`src/rtl/math_pkg.sv`:
```
// math_pkg: shared switch FSM state type and ceil-log2 helper
package math_pkg;
  typedef enum logic [1:0] {IDLE, PKT, DROP} ctrl_sw_state_t;
  function automatic int log2(input int v);
    int r;
    for (r = 0; (1 << r) < v; r++) ;
    return r;
  endfunction
endpackage

```
`src/rtl/sync_fifo_fwft.sv`:
```
// sync_fifo_fwft: first-word-fall-through FIFO with wrap-bit pointers
module sync_fifo_fwft import math_pkg::*; #(
  parameter int WIDTH = 8,
  parameter int DEPTH = 8
) (
  input  logic             clk,
  input  logic             reset_n,
  input  logic             push_i,
  input  logic             pop_i,
  input  logic [WIDTH-1:0] wdata_i,
  output logic [WIDTH-1:0] rdata_o,
  output logic             full_o,
  output logic             empty_o
);
  localparam int AW = log2(DEPTH);
  localparam logic [AW:0] ONE = 1;
  logic [AW:0] wr_q, rd_q, wr_d, rd_d;
  logic [WIDTH-1:0] mem_q [DEPTH];
  logic do_push, do_pop;
  // Flags from pointers; head word is zeroed when empty so outputs stay clean
  always_comb begin
    empty_o = wr_q == rd_q;
    full_o = (wr_q[AW] != rd_q[AW]) && (wr_q[AW-1:0] == rd_q[AW-1:0]);
    do_push = push_i & !full_o;
    do_pop = pop_i & !empty_o;
    wr_d = do_push ? wr_q + ONE : wr_q;
    rd_d = do_pop ? rd_q + ONE : rd_q;
    rdata_o = empty_o ? '0 : mem_q[rd_q[AW-1:0]];
  end
  // Pointer registers; reset flushes the FIFO
  always_ff @(posedge clk or negedge reset_n) begin
    if (!reset_n) begin
      wr_q <= '0;
      rd_q <= '0;
    end else begin
      wr_q <= wr_d;
      rd_q <= rd_d;
    end
  end
  // Storage array, written at the tail
  always_ff @(posedge clk) begin
    if (do_push) mem_q[wr_q[AW-1:0]] <= wdata_i;
  end
endmodule

```
`src/rtl/ctrl_stream_switch.sv`:
```
// ctrl_stream_switch: packet-aware stream router with per-channel FIFOs and broadcast
module ctrl_stream_switch import math_pkg::*; #(
  parameter int DATA_WIDTH = 24,
  parameter int N_CHS = 4,
  parameter int FIFO_DEPTH = 8,
  localparam int SEL_W = (log2(N_CHS) > 1) ? log2(N_CHS) : 1
) (
  input  logic                        clk,
  input  logic                        reset_n,
  input  logic                        i_valid,
  input  logic [DATA_WIDTH-1:0]       i_data,
  input  logic                        i_last,
  output logic                        o_ready,
  input  logic [SEL_W-1:0]            i_dev_sel,
  input  logic                        i_bcast,
  input  logic                        i_err_clr,
  output logic [N_CHS-1:0]            o_valid,
  output logic [DATA_WIDTH*N_CHS-1:0] o_data,
  output logic [N_CHS-1:0]            o_last,
  input  logic [N_CHS-1:0]            i_ready,
  output logic                        o_busy,
  output logic                        o_sel_err
);
  ctrl_sw_state_t state_q;
  logic [SEL_W-1:0] sel_q, sel;
  logic bcast_q, bcast, err_q, err_d;
  logic idle, in_range, drop, accept;
  logic [N_CHS-1:0] full, empty, tgt, push;
  // Live select in IDLE, latched select mid-packet; ready depends only on registered full flags
  always_comb begin
    idle = state_q == IDLE;
    sel = idle ? i_dev_sel : sel_q;
    bcast = idle ? i_bcast : bcast_q;
    in_range = bcast | (32'(sel) < N_CHS);
    drop = (state_q == DROP) | (idle & !in_range);
    tgt = bcast ? '1 : N_CHS'(1) << sel;
    o_ready = reset_n & (drop | ~|(full & tgt));
    accept = i_valid & o_ready;
    push = (accept & !drop) ? tgt : '0;
    err_d = (accept & idle & !in_range) | (err_q & !i_err_clr);
  end
  // Packet FSM, select latch and sticky select-error flag
  always_ff @(posedge clk or negedge reset_n) begin
    if (!reset_n) begin
      state_q <= IDLE;
      sel_q <= '0;
      bcast_q <= 1'b0;
      err_q <= 1'b0;
    end else begin
      err_q <= err_d;
      if (accept)
        case (state_q)
          IDLE: begin
            sel_q <= i_dev_sel;
            bcast_q <= i_bcast;
            if (!i_last) state_q <= in_range ? PKT : DROP;
          end
          default: if (i_last) state_q <= IDLE;
        endcase
    end
  end
  assign o_busy = state_q != IDLE;
  assign o_sel_err = err_q;
  for (genvar k = 0; k < N_CHS; k++) begin : g_ch
    logic [DATA_WIDTH:0] rd;
    sync_fifo_fwft #(.WIDTH(DATA_WIDTH + 1), .DEPTH(FIFO_DEPTH)) u_fifo (
      .clk(clk),
      .reset_n(reset_n),
      .push_i(push[k]),
      .pop_i(i_ready[k]),
      .wdata_i({i_last, i_data}),
      .rdata_o(rd),
      .full_o(full[k]),
      .empty_o(empty[k])
    );
    assign o_valid[k] = !empty[k];
    assign o_last[k] = rd[DATA_WIDTH];
    assign o_data[DATA_WIDTH*k +: DATA_WIDTH] = rd[DATA_WIDTH-1:0];
  end
endmodule

```
`config.mk`:
```
export PLATFORM = ihp-sg13g2
export DESIGN_NAME = ctrl_stream_switch
export DESIGN_NICKNAME = d
export VERILOG_FILES = /design/src/rtl/math_pkg.sv /design/src/rtl/sync_fifo_fwft.sv /design/src/rtl/ctrl_stream_switch.sv
export SDC_FILE = /design/constraint.sdc
export NUM_CORES = 1
export LEC_CHECK = 0
export BUFFER_PORTS_ARGS = -buffer_cell sg13g2_buf_2
export CAP_MARGIN = 20
export CELL_PAD_IN_SITES_DETAIL_PLACEMENT = 0
export CELL_PAD_IN_SITES_GLOBAL_PLACEMENT = 1
export CORE_ASPECT_RATIO = 1.2
export CORE_UTILIZATION = 39
export CTS_CLUSTER_SIZE = 5
export DETAILED_ROUTE_END_ITERATION = 10
export PLACE_DENSITY_LB_ADDON = 0.25
export SLEW_MARGIN = 0
export SYNTH_ARGS = -nofsm -noshare
export SYNTH_HDL_FRONTEND = slang
export SYNTH_SLANG_ARGS = --single-unit
```
`constraint.sdc`:
```
create_clock -name clk -period 1.3 [get_ports clk]
set_input_delay 0.13 -clock clk [delete_from_list [all_inputs] [get_ports clk]]
set_output_delay 0.13 -clock clk [all_outputs]
set_load 0.02 [all_outputs]
```
==> Word-level counts from Yosys, hierarchy flattened <==
Memories as Yosys holds them, arrays and structs flattened.
Cells that the tools add are included.
{ "word_totals": {"register_bits": 38, "ram_bits": 800, "in_bits": 36, "output_inout_bits": 107, "wordCells": 92, "n_memories": 4} }
{ "mem_list": {"columns": ["memory", "words", "word_bits", "rd", "rd_ports_with_merged_regs", "write_ports", "line", "text"], "rows": [
  ["g_ch[0].u_fifo.mem_q", 8, 25, 1, 0, 1, "sync_fifo_fwft.sv:18", "logic [WIDTH-1:0] mem_q [DEPTH];"],
  ["g_ch[1].u_fifo.mem_q", 8, 25, 1, 0, 1, "sync_fifo_fwft.sv:18", null],
  ["g_ch[2].u_fifo.mem_q", 8, 25, 1, 0, 1, "sync_fifo_fwft.sv:18", null],
  ["g_ch[3].u_fifo.mem_q", 8, 25, 1, 0, 1, "sync_fifo_fwft.sv:18", null]
]} }
{ "classes": {"addsub": 8, "n_eq_ne": 14, "n_shift": 1, "n_mux": 19, "n_bitwise": 14, "reduce_logical": 20} }
{ "ops": {"columns": ["op", "n"], "rows": [
  ["$mux 25", 4],
  ["$add 4x1->4 const B", 8],
  ["$eq 4x4->1", 4],
  ["$and 1x1->1", 12],
  ["$eq 3x3->1", 4],
  ["$logic_not 1->1", 11],
  ["$mux 1", 9],
  ["$mux 2", 4],
  ["$mux 4", 2],
  ["$and 4x4->4", 1],
  ["$logic_and 1x1->1", 4],
  ["$ne 1x1->1", 4],
  ["$reduce_bool 2->1", 2],
  ["$reduce_or 4->1", 1],
  ["$shl 1x2->4 const A", 1],
  ["$reduce_and 3->1", 1],
  ["$eq 2x2->1 const B", 1],
  ["$logic_not 2->1", 1],
  ["$ne 2x2->1 const B", 1],
  ["$or 1x1->1", 1]
]} }

==> Longest topological paths before layout <==
Gate-level depths: netlist (run 1).
{ "depth": {"depth_word": 15, "ltp_mapped": 11, "mapped_depth_nobuf": 6} }

==> Cells and area by module <==
A second synthesis (run 1) with hierarchy kept.
{ "unflattened": {"hier_cells": 3184, "hier_area_um2": 74217.8} }
{ "by_module_without_submodules": {"columns": ["mod", "n_inst", "cells_per_inst", "area_each_um2", "seq_area_each_um2"], "rows": [
  ["sync_fifo_fwft (g_ch[1].u_fifo ...)", 3, 829, 18534.0, 10189.7],
  ["sync_fifo_fwft (g_ch[0].u_fifo)", 1, 656, 17980.7, 10189.7],
  ["ctrl_stream_switch", 1, 41, 635.0, 244.9]
]} }

==> Worst setup path before layout (run 1) <==
No wires, ideal clock.
{ "synth_path": {"path_kind": "reg2reg", "from": "register state_q[0]", "to": "memory g_ch[1].u_fifo.mem_q[0][10] (netlist bit)", "setup_ns": 0.118, "arrival_time_ns": 1.389, "required_time_ns": 1.182, "path_slack_ns": -0.207, "path_stages_with_launch": 12, "path_buffers": 6, "synth_period_minus_slack_ns": 1.507, "cell_sequence": "dfrbpq_1 nor2b_2 buf_8 a221oi_1 a221oi_1 buf_2 buf_8 buf_16 nand4_1 buf_4 buf_16 mux2_1"} }
{ "synth_between": {"elab_chain_cells": 15, "elab_cells_between_ends": 18, "classes_between": "eq/ne (1); shift (1); mux (6); bitwise (6); reduce/logical (4)"} }
{ "synth_lines": {"columns": ["item", "line", "text"], "rows": [
  ["from (decl)", "ctrl_stream_switch.sv:24", "ctrl_sw_state_t state_q;"],
  ["from (signal assigned)", "ctrl_stream_switch.sv:56", "if (!i_last) state_q <= in_range ? PKT : DROP;"],
  ["$logic_not 2->1", "ctrl_stream_switch.sv:31", "idle = state_q == IDLE;"],
  ["$mux 2", null, null],
  ["$shl 1x2->4", "ctrl_stream_switch.sv:36", "tgt = bcast ? '1 : N_CHS'(1) << sel;"],
  ["$mux 4", "ctrl_stream_switch.sv:36", null],
  ["$and 4x4->4", "ctrl_stream_switch.sv:37", "o_ready = reset_n & (drop | ~|(full & tgt));"],
  ["$reduce_or 4->1", "ctrl_stream_switch.sv:37", null],
  ["$logic_not 1->1", "ctrl_stream_switch.sv:37", null],
  ["$or 1x1->1", "ctrl_stream_switch.sv:37", null],
  ["$and 1x1->1", "ctrl_stream_switch.sv:37", null],
  ["$and 1x1->1", "ctrl_stream_switch.sv:38", "accept = i_valid & o_ready;"],
  ["$and 1x1->1", "ctrl_stream_switch.sv:39", "push = (accept & !drop) ? tgt : '0;"],
  ["$mux 4 (*)", "ctrl_stream_switch.sv:39", null],
  ["$and 1x1->1 (*)", "sync_fifo_fwft.sv:24", "do_push = push_i & !full_o;"],
  ["$mux 1 (*)", "sync_fifo_fwft.sv:42", "if (do_push) mem_q[wr_q[AW-1:0]] <= wdata_i;"],
  ["$mux 1 (not written as such) (*)", "sync_fifo_fwft.sv:42", null],
  ["to (decl)", "sync_fifo_fwft.sv:18", null]
]} }
Mark *: on every way between the ends. The rest lies on a longest branch, timed or not.

==> Final worst setup path (run 1) <==
{ "layout_path": {"from": "register g_ch[3].u_fifo.rd_q[1]", "to": "memory g_ch[1].u_fifo.mem_q[0][9] (netlist bit)"} }
{ "layout_between": {"elab_chain_cells": 13} }
{ "layout_lines": {"columns": ["item", "line", "text"], "rows": [
  ["from (decl)", "sync_fifo_fwft.sv:17", "logic [AW:0] wr_q, rd_q, wr_d, rd_d;"],
  ["from (signal assigned)", "sync_fifo_fwft.sv:37", "rd_q <= rd_d;"],
  ["$eq 3x3->1", "sync_fifo_fwft.sv:23", "full_o = (wr_q[AW] != rd_q[AW]) && (wr_q[AW-1:0] == rd_q[AW-1:0]);"],
  ["$logic_and 1x1->1", "sync_fifo_fwft.sv:23", null],
  ["$and 4x4->4", "ctrl_stream_switch.sv:37", null],
  ["$reduce_or 4->1", "ctrl_stream_switch.sv:37", null],
  ["$logic_not 1->1", "ctrl_stream_switch.sv:37", null],
  ["$or 1x1->1", "ctrl_stream_switch.sv:37", null],
  ["$and 1x1->1", "ctrl_stream_switch.sv:37", null],
  ["$and 1x1->1", "ctrl_stream_switch.sv:38", null],
  ["$and 1x1->1", "ctrl_stream_switch.sv:39", null],
  ["$mux 4", "ctrl_stream_switch.sv:39", null],
  ["$and 1x1->1", "sync_fifo_fwft.sv:24", null],
  ["$mux 1", "sync_fifo_fwft.sv:42", null],
  ["$mux 1 (not written as such)", "sync_fifo_fwft.sv:42", null]
]} }
No other way between the ends.

==> key figures, run 1 <==
Setup path
  • Setup CP Type: reg2reg
  • WP buf/inv: 7
  • Critical path arrival: between 2 and 2.5 ns
  • Setup slack, reg-to-reg: -0.53 ns
  • Crit path required time: roughly 1.6 ns
  • CP delay by family, top: buffers and inverters
  • Most used cell, CP: buf_2
  • Crit Path Max Fanout: 8
  • CP endpoint kind: register
  • Slowest cell on the critical path: xor2_1
  • Critical Path Max Stage Delay: 0.21 ns
  • Critical path launch point type: register
  • Cells along the critical path: xor2_1 > buf_2 > nor4_2 > a221oi_1 > buf_2 > buf_8 > buf_2 > buf_16 > nand4_1 > buf_8 > buf_16 > mux2_1

Drt
  • Drt pass-1 iters: 4
  • Routed wire length per instance: 33.7 um
  • DR iter-0 viols: 890
  • Routed WL: ~140000 um
  • DRC errors left: 0
  • Via count: about 24000
  • Metal3 wire length: between 60000 and 70000 um
  • Wl on Metal2: slightly below 80000 um
  • Post-DRT Antenna Nets: 0
  • Metal4 wire length: about 1200 um
  • Routed vias/inst: 5.62

STA
  • Fin Hold WS: 0.0642 ns
  • Number of max-fanout violations in the final report: 2
  • Least-Margin Pin Slew: 0.327 ns
  • Pins over their slew limit: 0
  • Count of final hold-check violations: 0
  • Final worst-path cycle share: 141%
  • # setup viols final: 929
  • Final worst slack: -0.533 ns
  • Fmax: approximately 550 MHz
  • Total negative slack: -385.31 ns
  • RSZ-0062 raised after global routing: true
  • Min Tclk post-route: approximately 1.8 ns
  • Worst slew margin: roughly 87%
  • Clk_skew: 0.0142 ns

GRT
  • Most Crowded Layer GR: Metal2
  • Initial antenna violation count: 1
  • Grt ovf: 0
  • Largest net degree at the start of global routing: 17
  • Metal3 usage: approximately 14%
  • Global routing usage on Metal2: 20.7%
  • Vias in the first global route: approximately 26000
  • First-pass GRT wire length: approximately 210000 um
  • Metal4 usage: 0%
  • Total track usage: under 10%

Power
  • Peak VDD IR: approximately 0.018 V
  • Leakage: between 6000 and 7000 nW
  • Total Power: about 130 mW
  • Pwr dens: between 1000 and 1500 mW/mm2

Die
  • Row count: ~120
  • Chip height: between 500 and 600 um
  • Die X: 428 um
  • Tap Count: 0
  • Initial Utilization: roughly two fifths
  • I/O pins: roughly 140
  • Core footprint: 0.184 mm2
  • Die ar.: approximately 0.22 mm2

Placement
  • Pre-CTS setup slack: -0.614 ns
  • Post-DP HPWL: approximately 100000 um
  • Gpl congestion: around 0.48
  • I/O Buffers: 142
  • Placed Cells: approximately 3800
  • Area after DPL: ~0.083 mm2

Finish
  • Fraction of layout cells with a size suffix above 1: a little over a fifth
  • Final Instance Area: approximately 0.10 mm2
  • Area growth from synthesis to layout: 39.6%
  • Nets@finish: 4200
  • Final Non-Filler Cells: roughly 4200
  • Fin util: 54.8%

Logic synthesis
  • Yosys top cell by area: dfrbpq_1
  • Synth top area cells: dfrbpq_1 (57%), mux2_1 (20%), mux4_1 (11%)
  • Synth warn: 1
  • Seq/Total Area, Yosys: between 50% and 60%
  • Syn Inst Count: 2659
  • Netlist Area Pre-Place: 0.0722 mm2
  • Avg Inst Size Synth: around 27 um2
  • Synthesized flop and latch total: around 840
  • Prevailing post-synth register cell: dfrbpq_1
  • Synth top area share: between 50% and 60%
  • Distinct cells, synth: 29

Clock network
  • # H-tree levels: 5
  • Clock sinks: ~840
  • CTS tree: done
  • Inserted Clock Buffers: approximately 220
  • Root buf cell: buf_16
  • Clock Path Buffers: 4
  • CTS clk-pin slew, worst paths: approximately 0.02 ns
  • Worst-Skew Late Latency: 0.42 ns

Status
  • Status: complete, but fails checks
  • Failing checks: fanout limit, setup timing

Job
  • Max_cap viols: 0

Worst hold path
  • Class of the worst hold path: in2reg
## cell usage after synthesis (all sizes together) (8+ instances only)
master,number
mux4,200
a21oi,100
nand2b,54
xnor2,39
buf,321
and3,9
and2,12
nor2,8
mux2,804
nand4,45
inv,18
nand2,158
dfrbpq,837
xor2,12
## layout by cell type (no fill, tap or decap), types with 16 or more instances in the layout
cell type	count
a21oi_1	17
tiehi	800
mux4_1	200
nand2_1	127
buf_16	380
buf_2	131
a21oi_2	83
buf_1	240
dfrbpq_1	821
nand2_2	31
xnor2_1	39
dfrbpq_2	16
mux2_1	804
nand2b_1	54
buf_4	34
nand4_1	45
dlygate4sd3_1	27
buf_8	227
## area by class of cell
class | instances | area, um2
Fill cell | 9048 | 83100
Sequential cell | 837 | 41000
Multi-Input combinational cell | 1482 | 27300
Timing Repair Buffer | 808 | 16200
Clock buffer | 231 | 10300
Tie cell | 800 | 5810
Inverter | 18 | 103
Antenna cell | 6 | 32.7
## metal layers
metal,share of wire [%],up-vias
Metal1,-,12800
Metal2,55,10600
Metal3,44,133
Metal4,0.87,4
Metal5,0.067,-
## repair_timing
action                                 4_1_cts  5_1_grt
setup endpoints to repair                  933      932
pin swaps                                   58       13
gates resized for setup                    598      125
hold buffers                                27        0
setup buffers                               76       41
endpoints found under the hold margin       96        0
## registers in the layout, summed over array words and instances, names as in the netlist
signal,flops
state_q,1
g_ch.u_fifo.mem_q,800
g_ch.u_fifo.rd_q,16
bcast_q,1
o_sel_err,1
sel_q,2
g_ch.u_fifo.wr_q,16
## power by group
| part | switching [mW] | internal [mW] | total [mW] |
|---|---|---|---|
| Clock | 9.88 | 25.2 | 35.1 |
| Combinational | 16.0 | 27.0 | 43.0 |
| Sequential | 3.77 | 50.5 | 54.2 |
| Total | 29.6 | 103 | 132 |
## cells by family (layout without fill, tap and decap cells)
kind of cell | after synthesis | count (layout) | share of synthesized area [%]
mux | 1004 | 1004 | 30.8
flops | 837 | 837 | 56.8
buf+inv | 339 | 1057 | 6.16
simple gates | 316 | 316 | 3.75
compound gates | 111 | 111 | 1.45
xor+xnor | 51 | 51 | 1.03
other cells | 1 | 806 | 0.0101
## worst paths after layout
check	from	end	depth (start not counted)
min in group asynchronous	reset_n	g_ch[0].u_fifo.wr_q[1]	2
setup / recovery	g_ch[3].u_fifo.rd_q[1]	g_ch[1].u_fifo.mem_q[0][9]	12
hold reg to reg	o_sel_err	o_sel_err	1
max in group asynchronous	reset_n	g_ch[2].u_fifo.wr_q[3]	4
setup reg to reg	g_ch[3].u_fifo.rd_q[1]	g_ch[1].u_fifo.mem_q[0][9]	12
hold / removal	i_data[18]	g_ch[3].u_fifo.mem_q[6][18]	2
(Power assumes the default switching activity.)
==> run 2: changes to the inputs <==
==> constraint.sdc (replaced) <==
create_clock -name clk -period 1.9 [get_ports clk]
set_input_delay 0.19 -clock clk [delete_from_list [all_inputs] [get_ports clk]]
set_output_delay 0.19 -clock clk [all_outputs]
set_load 0.02 [all_outputs]
==> run 2 against run 1 <==
Compared with the run above:
- the run ends with fanout limit unresolved
- sequential share of layout area grew 3.9 points
- utilization shrank 4.8 points
- die area is the same
- non-clock buffer count shrank 123
- clock power shrank 32%
- cell area shrank 8.8%
- clock skew grew 0.00071 ns
- critical endpoint is now g_ch[1].u_fifo.mem_q[4][16]
==> key figures, run 2 (synthesis gave the netlist of run 1 again) <==
Status
  • Status: complete, but fails checks
  • Failing checks: fanout limit

Clock network
  • CTS tree: done
  • CTS clk-pin slew, worst paths: 0.02 ns (about the same)
  • Root buf cell: buf_16
  • Clock sinks: 837 (unchanged)
  • Inserted Clock Buffers: 217 (unchanged)
  • # H-tree levels: 5 (unchanged)
  • Clock Path Buffers: 4 (unchanged)
  • Worst-Skew Late Latency: 0.42 ns (about the same)

STA
  • Number of max-fanout violations in the final report: 1 (-1)
  • Fmax: 559 MHz (+2.5%)
  • RSZ-0062 raised after global routing: true
  • Clk_skew: 0.0149 ns (+0.000707 ns)
  • # setup viols final: 0 (-100%)
  • Min Tclk post-route: 1.79 ns (-0.0450 ns)
  • Pins over their slew limit: 0 (unchanged)
  • Least-Margin Pin Slew: 0.286 ns (-0.0401 ns)
  • Count of final hold-check violations: 0 (unchanged)
  • Final worst-path cycle share: 94.1% (-47 points)
  • Worst slew margin: 88.6% (+1.6 points)

Setup path
  • Crit Path Max Fanout: 7 (-1)
  • R2R Path End: g_ch[1].u_fifo.mem_q[4][16]
  • Crit path required time: 2.18 ns (+0.59 ns)
  • Setup slack, reg-to-reg: 0.11 ns (+0.64 ns)
  • Slowest cell on the critical path: dfrbpq_1
  • Critical path arrival: 2.07 ns (-0.06 ns)
  • Reg2Reg Launch Point: g_ch[2].u_fifo.rd_q[0]
  • Reg2Reg Depth: 11 (-1)
  • WP buf/inv: 6 (-1)
  • CP endpoint kind: register
  • Cells along the critical path: xnor2_1 > and3_1 > a221oi_1 > buf_4 > buf_8 > buf_2 > buf_2 > nand4_1 > buf_8 > buf_4 > mux2_1
  • Setup CP Type: reg2reg
  • CP delay by family, top: buffers and inverters
  • Critical path launch point type: register
  • Critical Path Max Stage Delay: 0.20 ns (about the same)

Finish
  • Commonest non-fill, non-tap cell in the layout: dfrbpq_1
  • Storage cell area: 0.0410 mm2 (about the same)
  • Area growth from synthesis to layout: 27.3%
  • Multi-input gate area: 0.0269 mm2 (-1.5%)
  • Max reg flops: 800 (unchanged)
  • Layout fillers: 9698 (+7.2%)
  • Most frequent cells in the layout: dfrbpq_1 (833), mux2_1 (804), tiehi (800)
  • Nets@finish: 4077 (-2.9%)
  • Fraction of layout cells with a size suffix above 1: 16.2% (-5.7 points)
  • Number of diodes: 0 (-6)
  • Fin util: 50.0% (-4.8 points)
  • Final Instance Area: 0.0919 mm2 (-8.8%)

GRT
  • First-pass GRT wire length: 191000 um (-9.3%)
  • Vias in the first global route: 25600 (-3.3%)
  • Grt ovf: 0 (unchanged)
  • Largest net degree at the start of global routing: 17 (unchanged)
  • Total track usage: 7.53% (-0.93 points)
  • Initial antenna violation count: 0 (-1)

Placement
  • Gpl congestion: 0.462 (-3.4%)
  • I/O Buffers: 142 (unchanged)
  • Post-DP HPWL: 95600 um (-7.0%)
  • Area after DPL: 0.0797 mm2 (-3.4%)

Drt
  • DR iter-0 viols: 679 (-24%)
  • Wl on Metal2: 69000 um (-11%)
  • Metal3 wire length: 57100 um (-8.0%)
  • DRC errors left: 0 (unchanged)
  • Via count: 22800 (-3.1%)
  • Drt pass-1 iters: 4 (unchanged)
  • Metal4 wire length: 365 um (-70%)
  • Routed WL: 127000 um (-10%)
  • Post-DRT Antenna Nets: 0 (unchanged)
  • Routed vias/inst: 5.63 (+0.15%)
  • Routed wire length per instance: 31.3 um (-7.4%)

Die
  • Die ar.: 0.217 mm2 (unchanged)
  • Die X: 428 um (unchanged)
  • Row count: 124 (unchanged)
  • Tap Count: 0 (unchanged)
  • Initial Utilization: 39.3% (unchanged)
  • Core footprint: 0.184 mm2 (unchanged)
  • Chip height: 506 um (unchanged)
  • I/O pins: 143 (unchanged)

Worst hold path
  • Hold Crit Start: i_last
  • Class of the worst hold path: in2reg
  • Min-Delay Path Depth: 2 (unchanged)
  • Worst Hold End: g_ch[3].u_fifo.mem_q[7][24]

Power
  • Leakage: 6530 nW (+4.7%)
  • Pwr dens: 909 mW/mm2 (-31%)
  • Peak VDD IR: 0.0166 V (-9.4%)

Job
  • Max_cap viols: 0 (unchanged)
## run 2: cell types whose count changed in the layout (fill, tap and decap cells not counted), moves of 6 or more
cell and change:
buf_8 -131, nand2_2 -31, antennanp -6, a21oi_2 -52
buf_2 +79, a21oi_1 +52, buf_16 -153, buf_1 +30
dfrbpq_1 +12, nand2_1 +31, buf_4 +46, dfrbpq_2 -12
## run 2: where the power goes
part	internal, mW	total [mW]	switching, mW
Clock	17.2	23.9	6.69
Sequential	34.5	37.1	2.60
Combinational	13.2	22.6	9.37
## run 2: layer usage
layer	track usage, %	up-vias	share of wire, %
Metal4	0	0	0.29
Metal1	-	12500	-
Metal5	0	-	0
Metal3	12.6	75	45
Metal2	17.9	10200	55
## run 2: timing repair
action,CTS,global route
gates resized for setup,152,70
endpoints found under the hold margin,91,0
endpoints found under the setup margin,794,223
setup buffers,22,18
pin swaps,12,13
hold buffers,28,0
## run 2: final cells by class
type,instances,area share [%]
Clock buffer,226,11.1
Multi-Input combinational cell,1482,29.3
Inverter,18,0.113
Tie cell,800,6.32
Sequential cell,837,44.6
Timing Repair Buffer,685,8.50
## run 2: worst max-delay path by stage
stage | from | end | slack [ns] | cells past startpoint
after global placement | i_bcast | g_ch[2].u_fifo.mem_q[2][19] | -0.47 | 10
after floorplan | state_q[0] | g_ch[1].u_fifo.mem_q[0][10] | 0.39 | 11
after CTS | g_ch[3].u_fifo.rd_q[1] | o_data[85] | 0.003 | 7
after detailed placement | i_bcast | g_ch[2].u_fifo.mem_q[2][6] | -0.45 | 10
after global routing | g_ch[2].u_fifo.rd_q[0] | o_ready | -0.01 | 8
final | g_ch[2].u_fifo.rd_q[0] | g_ch[1].u_fifo.mem_q[4][16] | 0.11 | 11
## run 2: worst register-to-register path: stages, from the launching register on
cell      delay (ns)
dfrbpq_1        0.20
xnor2_1         0.13
and3_1          0.14
a221oi_1        0.17
buf_4           0.13
buf_8           0.08
buf_2           0.10
buf_2           0.11
nand4_1         0.19
buf_8           0.15
buf_4           0.11
mux2_1          0.14
## run 2: stage by stage
stage / setup slack (ns) / TNS [ns] / cells / power [mW] / hold WS [ns]
finish: 0.112 / 0 / 4048 / 83.6 / 0.0645
global route: -0.00973 / -0.0378 / 4048 / 87.0 / 0.00151
CTS: 0.00251 / 0 / 4030 / 83.6 / 0.00877
detailed placement: -0.454 / -187.32 / 3755 / 58.8 / 0.269
global placement: -0.475 / -163.47 / 3755 / 58.7 / 0.264
floorplan: 0.393 / 0 / 3458 / 52.7 / 0.243
